## src/rtl/mem_arbiter_if.sv

```systemverilog
// Data memory bus: one request/response channel.
// Masters drive the request side, slaves answer.
interface mem_arbiter_if;
  logic        valid;
  logic [31:0] addr;
  logic [31:0] wdata;
  logic [3:0]  wstrb;
  logic        ready;
  logic [31:0] rdata;

  modport master (
    output valid, addr, wdata, wstrb,
    input  ready, rdata
  );

  modport slave (
    input  valid, addr, wdata, wstrb,
    output ready, rdata
  );
endinterface

```

## src/rtl/mem_arbiter.sv

```systemverilog
// Two-master round-robin arbiter onto one data bus,
// with a watchdog that aborts unanswered transfers.
module mem_arbiter #(
  parameter int unsigned TIMEOUT   = 255,
  parameter logic [31:0] ERR_RDATA = 32'hDEADBEEF
) (
  input  logic          clk,
  input  logic          reset,
  mem_arbiter_if.slave  m0,
  mem_arbiter_if.slave  m1,
  mem_arbiter_if.master s,
  output logic          timeout_err,
  output logic          busy
);

  localparam int WW =
    (TIMEOUT > 255) ? $clog2(TIMEOUT + 1) : 8;
  localparam logic [WW-1:0] WD_LAST =
    WW'(TIMEOUT - 1);
  localparam bit WD_ON = (TIMEOUT != 0);

  typedef enum logic [1:0] {
    IDLE,
    BUSY0,
    BUSY1
  } state_t;

  state_t        state, state_nx;
  logic          last_grant, lg_nx;
  logic [WW-1:0] wdog, wdog_nx;
  logic          gnt;
  logic          req_valid;
  logic          wd_fire;

  // State, round-robin pointer and watchdog registers.
  always_ff @(posedge clk) begin
    if (reset) begin
      state      <= IDLE;
      last_grant <= 1'b1;
      wdog       <= '0;
    end else begin
      state      <= state_nx;
      last_grant <= lg_nx;
      wdog       <= wdog_nx;
    end
  end

  // Arbitration, bus mux and completion/abort decisions.
  always_comb begin
    state_nx    = state;
    lg_nx       = last_grant;
    wdog_nx     = wdog;
    busy        = 1'b0;
    timeout_err = 1'b0;
    s.valid     = 1'b0;
    s.addr      = '0;
    s.wdata     = '0;
    s.wstrb     = '0;
    m0.ready    = 1'b0;
    m0.rdata    = '0;
    m1.ready    = 1'b0;
    m1.rdata    = '0;
    gnt         = (state == BUSY1);
    req_valid   = gnt ? m1.valid : m0.valid;
    wd_fire     = 1'b0;

    unique case (state)
      IDLE: begin
        wdog_nx = '0;
        if (m0.valid && (!m1.valid || last_grant))
          state_nx = BUSY0;
        else if (m1.valid)
          state_nx = BUSY1;
      end
      BUSY0, BUSY1: begin
        busy    = 1'b1;
        s.valid = req_valid;
        s.addr  = gnt ? m1.addr  : m0.addr;
        s.wdata = gnt ? m1.wdata : m0.wdata;
        s.wstrb = gnt ? m1.wstrb : m0.wstrb;
        // A real s_ready always beats the watchdog.
        wd_fire = WD_ON && (wdog == WD_LAST)
                  && !s.ready && req_valid;
        timeout_err = wd_fire;
        if (gnt) begin
          m1.ready = s.ready || wd_fire;
          m1.rdata = wd_fire ? ERR_RDATA : s.rdata;
        end else begin
          m0.ready = s.ready || wd_fire;
          m0.rdata = wd_fire ? ERR_RDATA : s.rdata;
        end
        if (s.ready || !req_valid || wd_fire) begin
          state_nx = IDLE;
          lg_nx    = gnt;
          wdog_nx  = '0;
        end else begin
          wdog_nx = wdog + WW'(1);
        end
      end
      default: state_nx = IDLE;
    endcase

    // Keep the buses quiet while reset is held.
    if (reset) begin
      busy        = 1'b0;
      timeout_err = 1'b0;
      s.valid     = 1'b0;
      s.addr      = '0;
      s.wdata     = '0;
      s.wstrb     = '0;
      m0.ready    = 1'b0;
      m0.rdata    = '0;
      m1.ready    = 1'b0;
      m1.rdata    = '0;
    end
  end

endmodule

```

## src/flat_wrapper.sv

```systemverilog
// flat-port wrapper written by rule: the top's interface ports become plain ports
module mem_arbiter_flat 
#(
  parameter int unsigned TIMEOUT   = 255,
  parameter logic [31:0] ERR_RDATA = 32'hDEADBEEF
)
  (clk, reset, timeout_err, busy, m0_valid, m0_addr, m0_wdata, m0_wstrb, m0_ready, m0_rdata, m1_valid, m1_addr, m1_wdata, m1_wstrb, m1_ready, m1_rdata, s_valid, s_addr, s_wdata, s_wstrb, s_ready, s_rdata);
  mem_arbiter_if m0_i ();
  mem_arbiter_if m1_i ();
  mem_arbiter_if s_i ();
  input  logic clk;
  input  logic reset;
  output logic timeout_err;
  output logic busy;
  input wire logic [$bits(m0_i.valid)-1:0] m0_valid;
  input wire logic [$bits(m0_i.addr)-1:0] m0_addr;
  input wire logic [$bits(m0_i.wdata)-1:0] m0_wdata;
  input wire logic [$bits(m0_i.wstrb)-1:0] m0_wstrb;
  output wire logic [$bits(m0_i.ready)-1:0] m0_ready;
  output wire logic [$bits(m0_i.rdata)-1:0] m0_rdata;
  input wire logic [$bits(m1_i.valid)-1:0] m1_valid;
  input wire logic [$bits(m1_i.addr)-1:0] m1_addr;
  input wire logic [$bits(m1_i.wdata)-1:0] m1_wdata;
  input wire logic [$bits(m1_i.wstrb)-1:0] m1_wstrb;
  output wire logic [$bits(m1_i.ready)-1:0] m1_ready;
  output wire logic [$bits(m1_i.rdata)-1:0] m1_rdata;
  output wire logic [$bits(s_i.valid)-1:0] s_valid;
  output wire logic [$bits(s_i.addr)-1:0] s_addr;
  output wire logic [$bits(s_i.wdata)-1:0] s_wdata;
  output wire logic [$bits(s_i.wstrb)-1:0] s_wstrb;
  input wire logic [$bits(s_i.ready)-1:0] s_ready;
  input wire logic [$bits(s_i.rdata)-1:0] s_rdata;
  assign m0_i.valid = m0_valid;
  assign m0_i.addr = m0_addr;
  assign m0_i.wdata = m0_wdata;
  assign m0_i.wstrb = m0_wstrb;
  assign m0_ready = m0_i.ready;
  assign m0_rdata = m0_i.rdata;
  assign m1_i.valid = m1_valid;
  assign m1_i.addr = m1_addr;
  assign m1_i.wdata = m1_wdata;
  assign m1_i.wstrb = m1_wstrb;
  assign m1_ready = m1_i.ready;
  assign m1_rdata = m1_i.rdata;
  assign s_valid = s_i.valid;
  assign s_addr = s_i.addr;
  assign s_wdata = s_i.wdata;
  assign s_wstrb = s_i.wstrb;
  assign s_i.ready = s_ready;
  assign s_i.rdata = s_rdata;
  mem_arbiter #(.TIMEOUT(TIMEOUT), .ERR_RDATA(ERR_RDATA)) u_core (.clk(clk), .reset(reset), .m0(m0_i), .m1(m1_i), .s(s_i), .timeout_err(timeout_err), .busy(busy));
endmodule
```

## config.mk

```make
export PLATFORM = asap7
export DESIGN_NAME = mem_arbiter_flat
export DESIGN_NICKNAME = d
export VERILOG_FILES = /design/src/rtl/mem_arbiter_if.sv /design/src/rtl/mem_arbiter.sv /design/src/flat_wrapper.sv
export SDC_FILE = /design/constraint.sdc
export NUM_CORES = 1
export LEC_CHECK = 0
export BUFFER_PORTS_ARGS = -buffer_cell BUFx3_ASAP7_75t_R
export CORE_MARGIN = 2.5
export CORE_UTILIZATION = 38
export CORNER = WC
export DETAILED_ROUTE_END_ITERATION = 12
export GPL_ROUTABILITY_DRIVEN = 1
export MAX_ROUTING_LAYER = M5
export PLACE_DENSITY = 0.89
export SYNTH_ARGS = -nofsm -noshare
export SYNTH_HDL_FRONTEND = slang
export SYNTH_SLANG_ARGS = --single-unit
```

## constraint.sdc

```tcl
# times in ps, capacitances in fF
create_clock -name clk -period 1280 [get_ports clk]
set_input_delay 256 -clock clk [delete_from_list [all_inputs] [get_ports clk]]
set_output_delay 256 -clock clk [all_outputs]
set_load 1 [all_outputs]
```

; ---- After elaboration in Yosys (flattened, before gate mapping)
; Cells that the tools add are included.
[totals]
regBits = 11
input_bits = 173
out_inout_bits = 137
[op_classes]
add_sub_neg = 1
n_eq_ne = 5
mux = 35
reduce_logical = 15
[op_table]
columns = cell, count
row1 = $mux W32, 13
row2 = $pmux W8 S2, 1
row3 = $mux W1, 13
row4 = $mux W4, 3
row5 = $add A8 B1 Y8 const B, 1
row6 = $eq A8 B8 Y1 const B, 1
row7 = $mux W8, 1
row8 = $mux W2, 3
row9 = $logic_or A1 B1 Y1, 4
row10 = $pmux W2 S2, 1
row11 = $reduce_and A2 Y1, 2
row12 = $logic_and A1 B1 Y1, 3
row13 = $logic_not A1 Y1, 3
row14 = $ne A3 B2 Y1 const B, 1
row15 = $eq A2 B1 Y1 const B, 1
row16 = $eq A2 B2 Y1 const B, 1
row17 = $logic_not A2 Y1, 1
row18 = $ne A2 B1 Y1 const B, 1
row19 = $reduce_bool A2 Y1, 1
row20 = $reduce_or A2 Y1, 1

; ---- Logic depth before layout (Yosys ltp)
; Gate-level depths: netlist of run 1.
[logic_depth]
depth_word = 7
depth_mapped = 7
mapped_depth_nobuf = 5

; ---- Worst setup path after synthesis of run 1
; OpenSTA, ideal clock, no wires.
[synth_timing]
path_type = input port to output port
from = in m1_valid
to = out m0_rdata[14]
t_arrival_ps = 497.6
slack_ps = 526.4
cell_stages = 5
path_buffers = 0
cell_sequence = INVx1 > OR3x1 > AOI211x1 > NOR3x1 > AND2x2
[synth_between]
elab_chain_cells = 6
[synth_lines]
columns = element, line
row1 = "start, declared", flat_wrapper.sv:21  ; input wire logic [$bits(m1_i.valid)-1:0] m1_valid;
row2 = $mux W1, mem_arbiter.sv:64  ; req_valid = gnt ? m1.valid : m0.valid;
row3 = $logic_and A1 B1 Y1, mem_arbiter.sv:83  ; && !s.ready && req_valid;
row4 = $mux W32, mem_arbiter.sv:90  ; m0.rdata = wd_fire ? ERR_RDATA : s.rdata;
row5 = $mux W32, mem_arbiter.sv:85  ; if (gnt) begin
row6 = $mux W32, mem_arbiter.sv:67  ; unique case (state)
row7 = $mux W32, mem_arbiter.sv:104  ; if (reset) begin
row8 = "end, declared", flat_wrapper.sv:20  ; output wire logic [$bits(m0_i.rdata)-1:0] m0_rdata;
; No other way between the ends.

; ---- Worst setup path after layout of run 1
[layout_timing]
from = in reset
to = out s_wstrb[0]
[layout_between]
elab_chain_cells = 1
[layout_lines]
columns = element, line
row1 = "start, declared", flat_wrapper.sv:12  ; input logic reset;
row2 = $mux W4, mem_arbiter.sv:104
row3 = "end, declared", flat_wrapper.sv:30  ; output wire logic [$bits(s_i.wstrb)-1:0] s_wstrb;
; No other way between the ends.

==> impl_results.md, run 1 <==
* First-pass GRT wire length at 2590 µm
* Drt wl/cell at 3.30 µm
* Post-placement worst setup slack at 307 ps
* Post-synthesis cell type count at 22
* Hold Crit Start: u_core.wdog[2]
* Global Route Usage Sum at 0.142
* Post-CTS Resized at 0
* Post-CTS setup buffer count at 0
* Reg2Reg Setup Slack at 813 ps
* Min Tclk post-route at 987 ps
* Max Used Layer: M5
* CTS tree: built
* Vias post-DR at 4,296
* Syn nets at 480
* I/O pin cnt at 310
* Max-cap viol count at 0
* P per Cell Area at 771 nW/µm²
* Placed Area at 52.7 µm²
* Port bufs at 309
* Max Fclk at 1010 MHz
* Vias in the first global route at 3,894
* Avg Inst Size Synth at 0.101 µm²
* Final hold vios at 0
* Cells after synthesis at 307
* Clk_skew at 3.59 ps
* Worst vdd ir at 0.000260 V
* Post-DRT Antenna Nets at 0
* Max incr delay on CP at 154 ps
* Most frequent CP cell: BUFx3
* Global route overflow at 0
* Final worst slack at 293 ps
* M4 routed WL at 484 µm
* TNS Setup at 0 ps
* Worst skew pair latency at 60 ps
* Startpoint types: input pin
* Hold depth at 2
* Final GP Congestion at 0.655
* Die Y at 14.0 µm
* R2R Path End: u_core.wdog[4]
* Async S/R FF share, synth at 0
* CTS Sinks at 11
* Worst r2r src: u_core.state[0]
* Yosys reg bits at 11
* Pre-antenna DRT Iters at 4
* Vias per inst at 7.34
* Final period utilization at 0.771
* Slew HR at 0.194
* CTS root buf: BUFx2
* Critical path cell sequence: BUFx3, INVx1, AND3x1, BUFx6f, AO32x1, BUFx3
* Synth Flop Type: DFFHQNx1
* Crit path kind: in -> out
* Post-CTS Hold Buffers at 0
* CP Data Required Time at 1024 ps
* Initial Utilization at 0.400
* Nets at 695
* Post-Syn Area at 31.0 µm²
* Core Box Area at 77.4 µm²
* Pins Over Slew Limit at 0
* Status: complete, no violations
* Wl on M2 at 589 µm
* Clk slew on worst S/H paths at 32 ps
* Placed insts at 581
* Final instance area at 53.0 µm²
* DIE AREA at 197 µm²
* Final setup fails at 0
* Fraction of layout cells with a size suffix above 1 at 0.762
* Drt total wl at 1930 µm
* Fill count at 413
* Synth-to-layout area growth at 71.3%
* Critical path arrival at 731 ps
* Largest net degree at the start of global routing at 68
* R2R depth at 5
* Worst-Margin Slew at 258 ps
* Seq/Total Area, Yosys at 0.104
* Detailed Route Iter0 Violations at 158
* Min-delay worst type: reg -> reg
* Slowest stage cell, crit path: AND3x1
* M3 wire len at 668 µm
* CP endpoint kind: primary output
* RSZ-0062 raised after global routing: false
* Die Wd at 14.0 µm
* Post-DP HPWL at 1710 µm
* Min Hold Slack at 106 ps
* # DRC at 0
* Antenna cells at 0
* Post-Route Utilization at 0.685
* Tot Pwr at 0.0409 mW
* Worst Hold End: u_core.wdog[2]
* Finished Layout Cells at 585
* CP Max Fanout at 67
* CTS buffer count at 3
* H-tree levels at 1
* Syn. warnings at 1
* Clock Tree Buf Depth at 2
* Placement Rows at 32
* Leak pwr at 1010 nW
[synth_stat cells (all sizes together) (4+ instances only)]
| master | n | area share |
|---|---|---|
| BUF | 103 | 0.24 |
| AO32 | 68 | 0.26 |
| OA21 | 52 | 0.17 |
| AND2 | 18 | 0.051 |
| DFFHQN | 11 | 0.10 |
| AND3 | 10 | 0.028 |
| INV | 8 | 0.011 |
| AND4 | 4 | 0.013 |
| NAND2 | 4 | 0.011 |
| OA211 | 4 | 0.015 |
[cell families (layout without fill, tap and decap cells)]
family,Yosys count,after routing,share of synthesized area
AOI/OAI and AO/OA,133,133,0.476
buffers and inverters,111,325,0.254
and+or+nand+nor,47,47,0.142
DFF,11,11,0.104
xor gates and xnor gates,4,4,0.0207
adders and majority gates,1,1,0.00424
[state kept, by name, indices dropped and copies added, names as in the netlist]
register           count
u_core.wdog            8
u_core.state           2
u_core.last_grant      1
[worst max path at each step]
stage / start / end / depth (start not counted)
after floorplan: m1_valid / m0_rdata[14] / 5
after global placement: reset / s_wdata[9] / 6
after detailed placement: reset / s_addr[4] / 6
after CTS: reset / s_addr[4] / 6
after global routing: reset / s_wdata[27] / 6
final: reset / s_wstrb[0] / 6
[final cells by class]
class                           count  area [µm²]  share of cell area
Timing Repair Buffer              313        27.4               0.517
Multi-Input combinational cell    185        19.9               0.375
Sequential cell                    11        3.21              0.0605
Tap cell                           64        1.87              0.0352
Inverter                            8       0.365             0.00687
Clock buffer                        4       0.292             0.00550
[power breakdown]
part	switching (mW)	leakage (nW)	total [mW]	internal, mW
combinational	0.00970	976	0.0269	0.0162
sequential	0.000440	28.9	0.00883	0.00836
clock	0.00271	3.77	0.00517	0.00246
[routing by layer]
layer  vias up  track usage
M7           -            -
M6           0            -
M5           0       0.0544
M4         120        0.124
M3         527        0.171
M2        2105        0.200
M1        1544            -
[cell usage in the layout, fill, tap and decap left out, types with 4 or more instances in the layout]
cell	instances
OA21x2	52
DFFHQNx1	11
OA211x2	4
AND2x2	18
AND3x1	10
BUFx2	6
INVx1	7
AO32x1	68
BUFx3	310
AND4x1	4
NAND2x1	4
[critical path: cells and delay by family]
kind                   cells  cell delay, ps
AOI/OAI and AO/OA          1              64
and+or+nand+nor            1             154
buffers and inverters      4             229
No activity file was read; power rests on OpenSTA's default activity.
==> inputs of run 2 (changes only) <==
--- a/config.mk
+++ b/config.mk
@@ -7,12 +7,12 @@
 export LEC_CHECK = 0
 export BUFFER_PORTS_ARGS = -buffer_cell BUFx3_ASAP7_75t_R
 export CORE_MARGIN = 2.5
-export CORE_UTILIZATION = 38
+export CORE_UTILIZATION = 35
 export CORNER = WC
 export DETAILED_ROUTE_END_ITERATION = 12
 export GPL_ROUTABILITY_DRIVEN = 1
 export MAX_ROUTING_LAYER = M5
-export PLACE_DENSITY = 0.89
+export PLACE_DENSITY = 0.83
 export SYNTH_ARGS = -nofsm -noshare
 export SYNTH_HDL_FRONTEND = slang
 export SYNTH_SLANG_ARGS = --single-unit
==> constraint.sdc (replaced) <==
# times in ps, capacitances in fF
create_clock -name clk -period 955 [get_ports clk]
set_input_delay 191 -clock clk [delete_from_list [all_inputs] [get_ports clk]]
set_output_delay 191 -clock clk [all_outputs]
set_load 1 [all_outputs]
==> run 2 against run 1 <==
Net effect:
- sequential cell count unchanged
- global-route usage down 1.4 points
- clock power up 31%
- first-iteration DRC count up 27%
- power up 33%
- die area up 5.5%
- sequential share of layout area about the same
- register-to-register slack worse by 390 ps
- critical path type is now reg -> out
==> impl_results.md, run 2 (synthesized netlist as in run 1, its figures left out) <==
* Status: complete, no violations (unchanged)
* Placed insts at 586 (was 581)
* Die Y at 14.4 µm (was 14.0 µm)
* M3 wire len at 641 µm (was 668 µm)
* Fraction of layout cells with a size suffix above 1 at 0.762 (about the same)
* CTS buffer count at 3 (unchanged)
* I/O pin cnt at 310 (unchanged)
* Worst-Margin Slew at 265 ps (was 258 ps)
* Finished Layout Cells at 590 (was 585)
* Max-cap viol count at 0 (unchanged)
* Synth-to-layout area growth at 72.5% (was 71.3%)
* Slew HR at 0.171 (was 0.194)
* Commonest non-fill, non-tap cell in the layout: BUFx3 (unchanged)
* Post-CTS Hold Buffers at 0 (unchanged)
* Post-placement worst setup slack at 155 ps (was 307 ps)
* Core Box Area at 85.8 µm² (was 77.4 µm²)
* Vias post-DR at 4,225 (was 4,296)
* Largest net degree at the start of global routing at 76 (was 68)
* Post-CTS setup buffer count at 0 (unchanged)
* Min Hold Slack at 106 ps (about the same)
* First-pass GRT wire length at 2540 µm (was 2590 µm)
* M4 routed WL at 419 µm (was 484 µm)
* Antenna cells at 0 (unchanged)
* Post-DRT Antenna Nets at 0 (unchanged)
* Post-DP HPWL at 1630 µm (was 1710 µm)
* CTS root buf: BUFx2 (unchanged)
* Wl on M2 at 580 µm (was 589 µm)
* Drt total wl at 1840 µm (was 1930 µm)
* Die Wd at 14.4 µm (was 14.0 µm)
* CTS Sinks at 11 (unchanged)
* Crit path kind: reg -> out (was in -> out)
* Worst skew pair latency at 59 ps (was 60 ps)
* # DRC at 0 (unchanged)
* Hold depth at 2 (unchanged)
* Startpoint types: flop (was input pin)
* Top reg by flops: u_core.wdog (unchanged)
* Worst vdd ir at 0.000377 V (was 0.000260 V)
* Clk_skew at 4.27 ps (was 3.59 ps)
* Largest registers: u_core.wdog (8), u_core.state (2), u_core.last_grant (1) (unchanged)
* Placed Area at 53.1 µm² (was 52.7 µm²)
* TNS Setup at 0 ps (unchanged)
* DIE AREA at 207 µm² (was 197 µm²)
* Post-CTS Resized at 0 (unchanged)
* Detailed Route Iter0 Violations at 201 (was 158)
* Min Tclk post-route at 839 ps
* R2R depth at 6 (was 5)
* CTS tree: built (unchanged)
* Final hold vios at 0 (unchanged)
* Vias per inst at 7.16 (was 7.34)
* Commonest cells after routing, fill and taps aside: BUFx3, AO32x1, OA21x2, AND2x2, DFFHQNx1 (unchanged)
* Post-Route Utilization at 0.623 (was 0.685)
* Final instance area at 53.4 µm² (was 53.0 µm²)
* Nets at 696 (was 695)
* Final setup fails at 0 (unchanged)
* Max Fclk at 1190 MHz
* Min-delay worst type: reg -> reg (unchanged)
* Port bufs at 309 (unchanged)
* CP Max Fanout at 16 (was 67)
* Leak pwr at 1020 nW (was 1010 nW)
* H-tree levels at 1 (unchanged)
* Tot Pwr at 0.0544 mW (was 0.0409 mW)
* Final worst slack at 116 ps (was 293 ps)
* Pins Over Slew Limit at 0 (unchanged)
* CP endpoint kind: primary output (unchanged)
* Critical path arrival at 648 ps (was 731 ps)
* P per Cell Area at 1020 nW/µm² (was 771 nW/µm²)
* Pre-antenna DRT Iters at 4 (unchanged)
* Drt wl/cell at 3.12 µm (was 3.30 µm)
* CP Data Required Time at 764 ps (was 1024 ps)
* Vias in the first global route at 3,862 (was 3,894)
* Fill count at 466 (was 413)
* Final GP Congestion at 0.642 (was 0.655)
* Global Route Usage Sum at 0.128 (was 0.142)
* Initial Utilization at 0.361 (was 0.400)
* Final period utilization at 0.878
* Clk slew on worst S/H paths at 33 ps (was 32 ps)
* Clock Tree Buf Depth at 2 (unchanged)
* Max FFs per register at 8 (unchanged)
* Placement Rows at 34 (was 32)
* RSZ-0062 raised after global routing: false (unchanged)
* Global route overflow at 0 (unchanged)
-- run 2: changes by cell type in the layout (fill, tap and decap cells not counted) --
cell    previous run  this run
BUFx5              0         1
BUFx2              6         4
BUFx6f             1         3
-- run 2: layout make-up --
class / instances / area [µm²] / share of cell area
tap: 68 / 1.98 / 0.0371
sequential: 11 / 3.21 / 0.0601
timing repair buffer: 314 / 27.7 / 0.518
multi-input combinational: 185 / 19.9 / 0.372
clock buffer: 4 / 0.292 / 0.00546
inverter: 8 / 0.365 / 0.00683
-- run 2: power breakdown --
part / switching, mW / internal [mW] / leakage (nW) / total, mW
sequential: 0.000603 / 0.0112 / 28.9 / 0.0118
clock: 0.00349 / 0.00330 / 3.77 / 0.00679
combinational: 0.0129 / 0.0219 / 987 / 0.0358
-- run 2: path summary, 6_finish.rpt --
check                  startpoint  slack [ps]             end
hold reg to reg    u_core.wdog[2]         106  u_core.wdog[2]
setup reg to reg  u_core.state[0]         422  u_core.wdog[4]
setup / recovery   u_core.wdog[3]         116    m0_rdata[22]
hold / removal     u_core.wdog[2]         106  u_core.wdog[2]
-- run 2: critical path, cell delays in order, from the launching register on --
cell and delay (ps):
DFFHQNx1 107, OR5x1 82, OR4x1 69, AOI211x1 128, NOR3x1 116, AND2x2 57
BUFx3 29
-- run 2: metal layers --
layer / GRT usage / part of all wire / vias to the layer above
M7: - / 0 / -
M6: - / 0 / 0
M5: 0.0555 / 0.11 / 0
M4: 0.0983 / 0.23 / 135
M3: 0.153 / 0.35 / 501
M2: 0.187 / 0.32 / 2043
M1: - / - / 1546
